`src/rtl/button_step_gen.sv`:
```
// button_step_gen: debounced push-button to single-cycle step pulses with optional auto-repeat
module button_step_gen #(
    parameter int CNT_W         = 20,
    parameter int DEB_CYCLES    = 20000,
    parameter int HOLD_CYCLES   = 500000,
    parameter int REPEAT_CYCLES = 200000
) (
    input  logic clk,
    input  logic rst_n,
    input  logic btn_raw,
    input  logic repeat_en,
    output logic step_pulse,
    output logic btn_level,
    output logic repeat_active
);
    typedef enum logic [2:0] {IDLE, PRESS_CHK, HELD, RPT, REL_CHK} state_t;

    // The first stable sample is taken in IDLE/HELD, so the check states need DEB_CYCLES-1 more.
    localparam logic [CNT_W-1:0] DEB_LAST  = CNT_W'(DEB_CYCLES > 1 ? DEB_CYCLES - 2 : 0);
    localparam logic [CNT_W-1:0] HOLD_LAST = CNT_W'(HOLD_CYCLES - 1);
    localparam logic [CNT_W-1:0] RPT_LAST  = CNT_W'(REPEAT_CYCLES - 1);
    localparam bit               DEB_ONE   = DEB_CYCLES == 1;

    state_t           state, nxt_state;
    logic [CNT_W-1:0] cnt, nxt_cnt;
    logic             sync1, btn_s;
    logic             nxt_pulse, nxt_level, nxt_rpt;

    // Two-flop synchroniser for the asynchronous button pin
    always_ff @(posedge clk or negedge rst_n) begin
        if (!rst_n) begin
            sync1 <= 1'b0;
            btn_s <= 1'b0;
        end else begin
            sync1 <= btn_raw;
            btn_s <= sync1;
        end
    end

    // Next-state, timer and output decode; release always takes priority over a timer expiry
    always_comb begin
        nxt_state = state;
        nxt_cnt   = cnt + 1'b1;
        nxt_pulse = 1'b0;
        nxt_level = btn_level;
        nxt_rpt   = repeat_active;
        case (state)
            IDLE: begin
                if (btn_s) begin
                    nxt_state = DEB_ONE ? HELD : PRESS_CHK;
                    nxt_pulse = DEB_ONE;
                    nxt_level = DEB_ONE;
                end
            end
            PRESS_CHK: begin
                if (!btn_s) begin
                    nxt_state = IDLE;
                end else if (cnt == DEB_LAST) begin
                    nxt_state = HELD;
                    nxt_pulse = 1'b1;
                    nxt_level = 1'b1;
                end
            end
            HELD: begin
                if (!btn_s) begin
                    nxt_state = DEB_ONE ? IDLE : REL_CHK;
                    nxt_level = !DEB_ONE;
                end else if (!repeat_en) begin
                    nxt_cnt = '0;
                end else if (cnt == HOLD_LAST) begin
                    nxt_state = RPT;
                    nxt_pulse = 1'b1;
                    nxt_rpt   = 1'b1;
                end
            end
            RPT: begin
                if (!btn_s) begin
                    nxt_state = DEB_ONE ? IDLE : REL_CHK;
                    nxt_level = !DEB_ONE;
                    nxt_rpt   = 1'b0;
                end else if (!repeat_en) begin
                    nxt_state = HELD;
                    nxt_rpt   = 1'b0;
                end else if (cnt == RPT_LAST) begin
                    nxt_pulse = 1'b1;
                    nxt_cnt   = '0;
                end
            end
            REL_CHK: begin
                if (btn_s) begin
                    nxt_state = HELD;
                end else if (cnt == DEB_LAST) begin
                    nxt_state = IDLE;
                    nxt_level = 1'b0;
                end
            end
            default: nxt_state = IDLE;
        endcase
        if (nxt_state != state || state == IDLE) nxt_cnt = '0;
    end

    // State, shared timer and registered outputs
    always_ff @(posedge clk or negedge rst_n) begin
        if (!rst_n) begin
            state         <= IDLE;
            cnt           <= '0;
            step_pulse    <= 1'b0;
            btn_level     <= 1'b0;
            repeat_active <= 1'b0;
        end else begin
            state         <= nxt_state;
            cnt           <= nxt_cnt;
            step_pulse    <= nxt_pulse;
            btn_level     <= nxt_level;
            repeat_active <= nxt_rpt;
        end
    end
endmodule

```
`config.mk`:
```
export PLATFORM = ihp-sg13g2
export DESIGN_NAME = button_step_gen
export DESIGN_NICKNAME = d
export VERILOG_FILES = /design/src/rtl/button_step_gen.sv
export SDC_FILE = /design/constraint.sdc
export NUM_CORES = 1
export LEC_CHECK = 0
export ABC_AREA = 1
export ABC_CLOCK_PERIOD_IN_PS = 3900
export BUFFER_PORTS_ARGS = -buffer_cell sg13g2_buf_2
export CAP_MARGIN = 20
export CELL_PAD_IN_SITES_DETAIL_PLACEMENT = 1
export CELL_PAD_IN_SITES_GLOBAL_PLACEMENT = 2
export CORE_MARGIN = 20
export CORE_UTILIZATION = 44
export CTS_BUF_LIST = sg13g2_buf_8
export DETAILED_ROUTE_END_ITERATION = 6
export GPL_TIMING_DRIVEN = 0
export PLACE_DENSITY_LB_ADDON = 0.12
export SLEW_MARGIN = 10
export SYNTH_ARGS = -nofsm -noshare
export SYNTH_HDL_FRONTEND = slang
export SYNTH_SLANG_ARGS = --single-unit
```
`constraint.sdc`:
```
create_clock -name clk -period 3.9 [get_ports clk]
set_input_delay 0.975 -clock clk [delete_from_list [all_inputs] [get_ports clk]]
set_output_delay 0.975 -clock clk [all_outputs]
set_load 0.01 [all_outputs]
```
==> impl_results.md, run 1 <==
* Status: finished clean
* Max FO, Critical Path at 8
* Syn nets at 181
* FP Rows at 19
* Predominant post-synthesis flop cell: dfrbpq_1
* Post-synthesis xor/xnor area fraction at 0.01110
* DRT Pass-1 Iters at 4
* First-pass GRT wire length at 7761 um
* Slew @ Worst Pin at around 0.27 ns
* Final Power at between 0.5 and 0.6 mW
* DR vias at 1186
* Routed wire length per instance at about 23 um
* CTS tree: done
* Pwr Density at a little over 200 nW/um^2
* Die W at approximately 120 um
* Layout Nets at 200
* Fraction of layout cells with a size suffix above 1 at 0.09278
* Initial Utilization at 0.4740
* Worst slew margin at 0.8923
* Post-CTS Setup Bufs at 0
* Hold_sp: sync1
* Core Util, Final at 0.5132
* Max-fanout violation count at 0
* Mux cell area share after synthesis at 0.006940
* Arrival @ worst endpoint at between 2 and 2.5 ns
* Metal4 WL post-DR at roughly 11 um
* Slew Limit Fails at 0
* TAP cells at 0
* CTS H-tree lvls at 2
* VDD IR-drop max at between 1 and 1.5 mV
* Max Cap Viol at 0
* Setup crit end kind: flip-flop
* Num ports at 7
* Commonest non-fill, non-tap cell in the layout: nor2_1
* Hpwl dp at 3675 um
* CTS Hold Buffers Added at 0
* Post-synthesis cell type count at 23
* Routed WL at ~4400 um
* Cts bufs inserted at 5
* CP peak stage delay at 0.23 ns
* Root Buffer: buf_8
* Commonest cells after routing, fill and taps aside: nor2_1 (33), dfrbpq_1 (28), inv_1 (26)
* Critical Path Source: repeat_en
* Startpoint types: input pin
* Antenna violations before repair at 0
* DRC violations left at 0
* CP required at 3.90 ns
* Hold Crit Class: flip-flop to flip-flop
* Final hold violations at 0
* Gr ovfl total at 0
* Average size of a mapped cell at between 10 and 15 um^2
* Via-to-Cell Ratio at ~6.1
* Largest net degree at the start of global routing at 9
* Warnings from Yosys at 1
* Worst-case clock buffer depth at 2
* Die ar. at around 14000 um^2
* Core Region at between 5000 and 6000 um^2
* Vias in the first global route at 1285
* Largest family of logic cells by synthesized area: simple AND/OR/NAND/NOR gates
* Syn-to-layout area delta at 8.258%
* Post-CTS Resized at 0
* Final ANT Viol Nets at 0
* DIE HEIGHT at about 120 um
* GRT Util Overall at 0.04901
* CP max stage cell: nor4_1
* Setup TNS at 0 ns
* Metal2 wire length at between 2000 and 3000 um
* Tmin final at approximately 2.3 ns
* Crit path kind: input pin to flip-flop
* Buffers on Ports at 6
* Gpl congestion at 0.4730
* Worst R2R Path Depth at 13
* ANT cells at 0
* Post-synthesis register bit count at 28
* Compound-Gate Fraction of Synth Area at 0.02150
* Setup Skew at 0.001756 ns
* Fmax achieved at 0.4332 GHz
* Initial DRC count at 68
* Leakage at around 160 nW
* R2R Path Start: state[2]
* WL Metal3 at around 1900 um
* Hold Path Stages at 0
* Simple-Gate Fraction of Synth Area at 0.3789
* CTS sink count at 28
* Period utilization at 0.5918
* Worst-path clk slew at approximately 0.030 ns
* Seq/Total Area, Yosys at 0.5246
* Clock Latency Late Sink at approximately 0.14 ns
* Critical path cell sequence: buf_2, nand3_1, nor4_1, nand2_1, nand3_1, nor2_1, nor2_1, inv_1, buf_1, buf_1, nor3_1
* Final setup fails at 0
* Mapped Area at between 2000 and 3000 um^2
* Unrepaired setup endpoints after global routing: false
* Mapped Cells at 177
[registers in the layout (all words and copies together), names as in the netlist]
name,count
repeat_active,1
btn_s,1
cnt,20
sync1,1
step_pulse,1
btn_level,1
state,3
[critical path: cells and delay by family]
family	cells	cell delay [ns]
and+or+nand+nor	7	0.89
buffers and inverters	4	0.43
[where the power goes]
part,switching [mW],internal [mW]
clock,0.0637,0.0947
combinational,0.0120,0.00645
sequential,0.00223,0.391
[worst paths after layout]
| kind | end | slack [ns] |
|---|---|---|
| worst min-delay path | btn_s | 0.20 |
| worst min register to register | btn_s | 0.20 |
| worst max register to register | cnt[12] | 2.01 |
| min in group asynchronous | state[1] | 1.29 |
| worst max-delay path | cnt[12] | 1.59 |
| max in group asynchronous | cnt[8] | 2.46 |
[Yosys cell counts, types with 3 or more instances]
| cell | number | area, um^2 |
|---|---|---|
| and2_1 | 3 | 27.22 |
| dfrbpq_1 | 28 | 1372 |
| nand4_1 | 8 | 87.09 |
| inv_1 | 26 | 141.5 |
| nand3_1 | 9 | 81.65 |
| nand2_1 | 21 | 152.4 |
| nor2_1 | 33 | 239.5 |
| a21oi_1 | 5 | 45.36 |
| nor3_2 | 3 | 48.99 |
| nor3_1 | 21 | 190.5 |
| nand2b_1 | 3 | 27.22 |
[logic make-up (layout without fill, tap and decap cells)]
logic type      Yosys count  after routing
compound gates            6              6
xor+xnor                  2              2
buf+inv                  27             44
flops                    28             28
mux                       1              1
simple gates            113            113
[layer usage]
metal / GRT usage / up-vias / share of wire
Metal2: 0.1274 / 547 / 0.57
Metal1: - / 637 / -
Metal3: 0.07529 / 2 / 0.43
Metal4: 0 / 0 / 0.0025
Metal5: 0 / - / 0
[area by class of cell]
| type | instances | area, um^2 |
|---|---|---|
| plain buffers | 1 | 7.258 |
| clock buffers | 5 | 117.9 |
| fillers | 404 | 2685 |
| inverters | 26 | 141.5 |
| multi-input cells | 122 | 1094 |
| flip-flops and latches | 28 | 1372 |
| repair buffers | 12 | 97.98 |
[metrics by stage]
stage          cell area (um^2)  setup slack [ns]  std cells  hold WS, ns
2_1_floorplan              2615             1.935        177       0.1836
3_3_place_gp               2669             1.501        183       0.1838
4_1_cts                    2830             1.573        194       0.1966
5_1_grt                    2830             1.414        194       0.2067
6_report                   2830             1.592        194       0.1964
3_5_place_dp               2713             1.420        189       0.1883
Note: power is estimated with default switching activity, not from simulation.
==> inputs of run 2 (changes only) <==
--- a/config.mk
+++ b/config.mk
@@ -5,14 +5,14 @@
 export SDC_FILE = /design/constraint.sdc
 export NUM_CORES = 1
 export LEC_CHECK = 0
-export ABC_AREA = 1
-export ABC_CLOCK_PERIOD_IN_PS = 3900
+export ABC_AREA = 0
+export ABC_CLOCK_PERIOD_IN_PS = 1850
 export BUFFER_PORTS_ARGS = -buffer_cell sg13g2_buf_2
 export CAP_MARGIN = 20
 export CELL_PAD_IN_SITES_DETAIL_PLACEMENT = 1
 export CELL_PAD_IN_SITES_GLOBAL_PLACEMENT = 2
 export CORE_MARGIN = 20
-export CORE_UTILIZATION = 44
+export CORE_UTILIZATION = 38
 export CTS_BUF_LIST = sg13g2_buf_8
 export DETAILED_ROUTE_END_ITERATION = 6
 export GPL_TIMING_DRIVEN = 0
==> constraint.sdc (replaced) <==
create_clock -name clk -period 1.85 [get_ports clk]
set_input_delay 0.4625 -clock clk [delete_from_list [all_inputs] [get_ports clk]]
set_output_delay 0.4625 -clock clk [all_outputs]
set_load 0.01 [all_outputs]
==> run 2 against run 1 <==
Clock skew about the same. Combinational power grew 85%. Die area is 14% higher. Register-to-register slack worse by 1.8 ns. First-iteration DRC count is 38% lower. Synthesized cell count shrank 4.0%. Global-route usage decreased by 0.21 points. Wire length grew 14%. Final cell count down 3.1%. Clock power rose by 120%.
==> impl_results.md, run 2 <==
* Worst-path clk slew at 0.03 ns (about the same)
* Worst-case clock buffer depth at 2 (unchanged)
* Tmin final at approximately 1.6 ns
* Max reg flops at 20 (unchanged)
* DRC violations left at 0 (unchanged)
* CP peak stage delay at 0.38 ns (+0.15 ns)
* Core Region at 6706 um^2 (+22%)
* Unrepaired setup endpoints after global routing: false
* CTS H-tree lvls at 2 (unchanged)
* Vias in the first global route at 1314 (+2.3%)
* Clock Latency Late Sink at 0.14 ns (about the same)
* Pint at 1.032 mW (+110%)
* Post-synthesis cell type count at 28 (+22%)
* Hpwl dp at 3943 um (+7.3%)
* Largest net degree at the start of global routing at 9 (unchanged)
* Regs by FF count: cnt: 20 flops, state: 3 flops
* Via-to-Cell Ratio at 6.511 (+6.5%)
* Switch share at 0.1403 (+0.003504)
* Mapped Area at 2749 um^2 (+5.1%)
* DIE HEIGHT at 125.1 um (+6.8%)
* Synth top cells by count: dfrbpq_1 (28), nor2_1 (28), nand2_1 (17)
* Num ports at 7 (unchanged)
* Buffers on Ports at 6 (unchanged)
* Antenna violations before repair at 0 (unchanged)
* FP Rows at 21 (+2)
* Mapped Cells at 170 (-4.0%)
* Routed WL at 5068 um (+14%)
* Layout Nets at 194 (-3.0%)
* Fraction of layout cells with a size suffix above 1 at 0.1011 (+0.008280)
* Fmax achieved at just over 0.6 GHz
* CP required at 1.88 ns (-2.02 ns)
* Slew Limit Fails at 0 (unchanged)
* Area share of the largest cell type after synthesis at 0.4990 (-0.02561)
* Final setup fails at 0 (unchanged)
* Predominant post-synthesis flop cell: dfrbpq_1
* Commonest cells after routing, fill and taps aside: nor2_1 (28), dfrbpq_1 (28), nand2_1 (17)
* Die ar. at 15640 um^2 (+14%)
* Arrival @ worst endpoint at 1.67 ns (-0.64 ns)
* Cell taking the most area after synthesis: dfrbpq_1
* Min Hold Slack at 0.1981 ns (+0.001699 ns)
* CP max stage cell: nor4_2
* Final hold violations at 0 (unchanged)
* Setup TNS at 0 ns (unchanged)
* Gpl congestion at 0.4727 (about the same)
* First-pass GRT wire length at 8208 um (+5.8%)
* Cts bufs inserted at 5 (unchanged)
* Syn nets at 174 (-3.9%)
* Area contributors post-synth: dfrbpq_1 (50%), nor2_1 (7.4%), xnor2_1 (4.8%), xor2_1 (4.8%), nand2_1 (4.5%)
* Period utilization at 0.8855
* Post-CTS Setup Bufs at 0 (unchanged)
* Average size of a mapped cell at 16.17 um^2 (+9.5%)
* Seq/Total Area, Yosys at 0.4990 (-0.02561)
* Max Cap Viol at 0 (unchanged)
* Setup crit end kind: flip-flop
* Gr ovfl total at 0 (unchanged)
* CTS Hold Buffers Added at 0 (unchanged)
* Status: finished clean
* Most flop-heavy register: cnt
* Final ANT Viol Nets at 0 (unchanged)
* Critical path cell sequence: nand4_1, nor4_2, nand3_1, nor3_2, xnor2_1, nor2_1
* Startpoint types: flip-flop
* Crit path kind: flip-flop to flip-flop
* Root Buffer: buf_8
* Worst slew margin at 0.8605 (-0.03184)
* Max FO, Critical Path at 6 (-2)
* Worst path top cell family by delay: simple AND/OR/NAND/NOR gates
* Leakage at 222.2 nW (+43%)
* DRT Pass-1 Iters at 4 (unchanged)
* Clock power share at 0.284 (+0.006)
* Pwr Density at 400.6 nW/um^2 (+99%)
* Syn-to-layout area delta at 9.043%
* Gate power share at 0.028 (-0.004)
* Warnings from Yosys at 1 (unchanged)
* GRT Util Overall at 0.04693 (-0.002076)
* ANT cells at 0 (unchanged)
* Slew @ Worst Pin at 0.3497 ns (+0.07983 ns)
* CTS tree: done
* TAP cells at 0 (unchanged)
* Hold Crit Class: flip-flop to flip-flop
* CTS sink count at 28 (unchanged)
* DR vias at 1224 (+3.2%)
* VDD IR-drop max at 2.206 mV (+100%)
* Final Power at 1.201 mW (+110%)
* Post-synthesis register bit count at 28 (unchanged)
* Buf/Inv on CP at 0 (-4)
* P_sw at 0.1684 mW (+120%)
* Setup Skew at 0.002121 ns (+0.0003648 ns)
* Die W at 125.1 um (+6.8%)
* Max-fanout violation count at 0 (unchanged)
* Initial DRC count at 42 (-38%)
* Routed wire length per instance at 26.96 um (+18%)
* Initial Utilization at 0.4099 (-0.06411)
* Seq pwr share at 0.688 (-0.002)
==> run 2: changes by cell type after synthesis, sizes merged, moves of 6 or more <==
cell,before,now
nand2,23,17
o21ai,0,6
nor3,24,9
inv,26,8
xor2,0,9
xnor2,2,9
==> run 2: worst register-to-register path: stages, from the launching register on <==
cell and delay (ns):
dfrbpq_1 0.23, nand4_1 0.29, nor4_2 0.38, nand3_1 0.32
nor3_2 0.14, xnor2_1 0.12, nor2_1 0.05
==> run 2: per-layer routing <==
metal | part of all wire | wire length, um | global-route usage
Metal4 | 0.0045 | 23 | 0
Metal3 | 0.43 | 2175 | 0.07258
Metal2 | 0.57 | 2870 | 0.1212
Metal5 | 0 | 0 | 0
==> run 2: kinds of logic after synthesis <==
family	share of synthesized area
and+or+nand+nor	0.3056
DFF	0.4990
AOI/OAI and AO/OA	0.07587
xor gates and xnor gates	0.09505
buffers and inverters	0.02442
==> run 2: cell type report <==
class	count	area, um^2
fillers	481	3709
flip-flops and latches	28	1372
multi-input cells	131	1335
clock buffers	5	117.9
repair buffers	13	105.2
inverters	8	43.55
plain buffers	3	23.59
==> run 2: power groups by stage <==
stage                     logic [mW]  clock network [mW]  registers (mW)
after floorplan               0.0149                   0           0.833
after global placement        0.0300                   0           0.833
after detailed placement      0.0344                   0           0.833
after CTS                     0.0346               0.351           0.825
after global routing          0.0386               0.368           0.825
final                         0.0342               0.341           0.826
==> run 2: path summary, 6_finish.rpt <==
kind,startpoint,end,slack (ns),cells after the start
setup reg to reg,cnt[1],cnt[19],0.21,6
hold / removal,sync1,btn_s,0.20,0
setup / recovery,cnt[1],cnt[19],0.21,6
hold reg to reg,sync1,btn_s,0.20,0
max in group asynchronous,rst_n,cnt[2],0.78,3
min in group asynchronous,rst_n,state[0],0.70,2
==> run 2: per-stage QoR <==
step | cell area [um^2] | worst slack, ns | std cells | utilization
after CTS | 2972 | 0.06960 | 188 | 0.4432
after global routing | 2997 | 0.004718 | 188 | 0.4470
after global placement | 2803 | 0.1074 | 176 | 0.4180
after floorplan | 2749 | 0.4552 | 170 | -
final | 2997 | 0.2118 | 188 | 0.4470
after detailed placement | 2854 | -0.07566 | 183 | 0.4256
==> run 2: what timing repair did <==
item	4_1_cts	5_1_grt
endpoints found under the setup margin	0	8
resized for setup	0	3
hold endpoints to repair	0	0
==> inputs of run 3 (changes only) <==
--- a/config.mk
+++ b/config.mk
@@ -15,7 +15,6 @@
 export CORE_UTILIZATION = 38
 export CTS_BUF_LIST = sg13g2_buf_8
 export DETAILED_ROUTE_END_ITERATION = 6
-export GPL_TIMING_DRIVEN = 0
 export PLACE_DENSITY_LB_ADDON = 0.12
 export SLEW_MARGIN = 10
 export SYNTH_ARGS = -nofsm -noshare
==> run 3 against run 2 <==
Clock skew barely moved. Non-clock buffer count fell by 2. Die area did not move. First-iteration DRC count fell by 17%. Via count rose by 2.1%. Sequential power barely moved. Wire length fell by 3.6%. Register-to-register slack improved by 0.13 ns. Critical endpoint is now cnt[13]. Largest power group unchanged.
==> impl_results.md, run 3 (same netlist as run 2, synthesis figures left out) <==
* Final setup fails at 0 (unchanged)
* Routed wire length per instance at 26.28 um (-2.5%)
* Num ports at 7 (unchanged)
* Post-CTS Resized at 0 (unchanged)
* Initial Utilization at 0.4099 (unchanged)
* CP required at 1.88 ns (about the same)
* CTS H-tree lvls at 2 (unchanged)
* Fin cells at 186 (-1.1%)
* Worst-path clk slew at 0.03 ns (about the same)
* Vias in the first global route at 1339 (+1.9%)
* Gpl congestion at 0.4762 (+0.74%)
* Gr ovfl total at 0 (unchanged)
* CTS sink count at 28 (unchanged)
* Setup TNS at 0 ns (unchanged)
* Core Region at 6706 um^2 (unchanged)
* CTS Hold Buffers Added at 0 (unchanged)
* Slew @ Worst Pin at 0.2970 ns (-0.05276 ns)
* Critical Path Source: cnt[0]
* Worst slew margin at 0.8816 (+0.02104)
* Worst-case clock buffer depth at 2 (unchanged)
* ANT cells at 0 (unchanged)
* Root Buffer: buf_8
* Unrepaired setup endpoints after global routing: false
* Startpoint types: flip-flop
* Hold Crit Class: flip-flop to flip-flop
* Slew Limit Fails at 0 (unchanged)
* Largest net degree at the start of global routing at 9 (unchanged)
* Regs by FF count: cnt: 20 flops, state: 3 flops
* Max Cap Viol at 0 (unchanged)
* Die ar. at 15640 um^2 (unchanged)
* GRT Util Overall at 0.04622 (-0.0007130)
* Fmax achieved at 0.6614 GHz (+8.4%)
* Antenna violations before repair at 0 (unchanged)
* Arrival @ worst endpoint at 1.54 ns (-0.13 ns)
* Status: finished clean
* DRT Pass-1 Iters at 4 (unchanged)
* Final ANT Viol Nets at 0 (unchanged)
* Leakage at 223.3 nW (+0.50%)
* Routed WL at 4888 um (-3.6%)
* Die W at 125.1 um (unchanged)
* Min Hold Slack at 0.1937 ns (-0.004376 ns)
* Pwr Density at 406.9 nW/um^2 (+1.6%)
* Placed insts at 181 (-1.1%)
* Via-to-Cell Ratio at 6.720 (+3.2%)
* Hold_sp: sync1
* First-pass GRT wire length at 8020 um (-2.3%)
* TAP cells at 0 (unchanged)
* Final hold violations at 0 (unchanged)
* Fraction of layout cells with a size suffix above 1 at 0.08602 (-0.01504)
* Clock Latency Late Sink at 0.15 ns (about the same)
* Max-fanout violation count at 0 (unchanged)
* Setup Skew at 0.001890 ns (-0.0002310 ns)
* FP Rows at 21 (unchanged)
* Fillers at 482 (+0.21%)
* DR vias at 1250 (+2.1%)
* R2R Path Start: cnt[0]
* Crit path kind: flip-flop to flip-flop
* DIE HEIGHT at 125.1 um (unchanged)
* Most flop-heavy register: cnt
* Tmin final at 1.512 ns (-0.1263 ns)
* Period utilization at 0.8173 (-0.06825)
* Post-CTS Setup Bufs at 0 (unchanged)
* Buffers on Ports at 6 (unchanged)
* Commonest cells after routing, fill and taps aside: nor2_1 (28), dfrbpq_1 (28), nand2_1 (17)
* Cts bufs inserted at 5 (unchanged)
* Max reg flops at 20 (unchanged)
* Hpwl dp at 3737 um (-5.2%)
* Initial DRC count at 35 (-17%)
* Setup crit end kind: flip-flop
* Syn-to-layout area delta at 7.591%
* Layout Nets at 192 (-1.0%)
* Max FO, Critical Path at 8 (+2)
* DRC violations left at 0 (unchanged)
* VDD IR-drop max at 2.786 mV (+26%)
* CTS tree: done
## run 3: cell count changes in the layout (fill, tap and decap cells not counted)
cell | previous run | this run
buf_1 | 9 | 7
nor3_1 | 6 | 8
nor3_2 | 3 | 1
nor4_1 | 2 | 3
nor4_2 | 2 | 1
## run 3: final cells by class
type	instances	area, um^2	share of cell area
timing repair buffer	14	114.3	0.03865
inverter	8	43.55	0.01472
sequential	28	1372	0.4638
clock buffer	5	117.9	0.03988
multi-input combinational	131	1310	0.4429
## run 3: worst paths after layout
check                                end  slack [ns]  cells past startpoint
max                              cnt[13]        0.34                      7
min                                btn_s        0.19                      0
max reg2reg                      cnt[13]        0.34                      7
min reg2reg                        btn_s        0.19                      0
max in group asynchronous  repeat_active        0.98                      2
min in group asynchronous         cnt[8]        0.55                      1
## run 3: metal layers
layer,wire (um),part of all wire,vias up,GRT usage
Metal5,0,0,-,0
Metal4,44,0.0090,0,0
Metal3,2315,0.47,14,0.07870
Metal2,2528,0.52,596,0.1098
Metal1,-,-,640,-
## run 3: critical path, stage by stage, from the launching register on
cell      delay, ns
dfrbpq_1       0.24
nand4_1        0.25
nor3_1         0.26
nand4_1        0.17
a22oi_1        0.12
nand2b_2       0.16
buf_2          0.15
nor2_1         0.05
## run 3: metrics by stage
stage                       util  worst slack, ns  instance area, um^2  power, mW
after floorplan                -           0.4552                 2749     0.8477
after global placement    0.4234           0.2787                 2840     0.8645
after detailed placement  0.4234           0.2691                 2840     0.8652
after CTS                 0.4410           0.3125                 2957      1.213
after global routing      0.4410           0.1363                 2957      1.237
final                     0.4410           0.3380                 2957      1.204
## run 3: where the power goes
| part | switching [mW] | internal (mW) |
|---|---|---|
| registers | 0.00417 | 0.822 |
| logic | 0.0213 | 0.00931 |
| clock network | 0.147 | 0.200 |
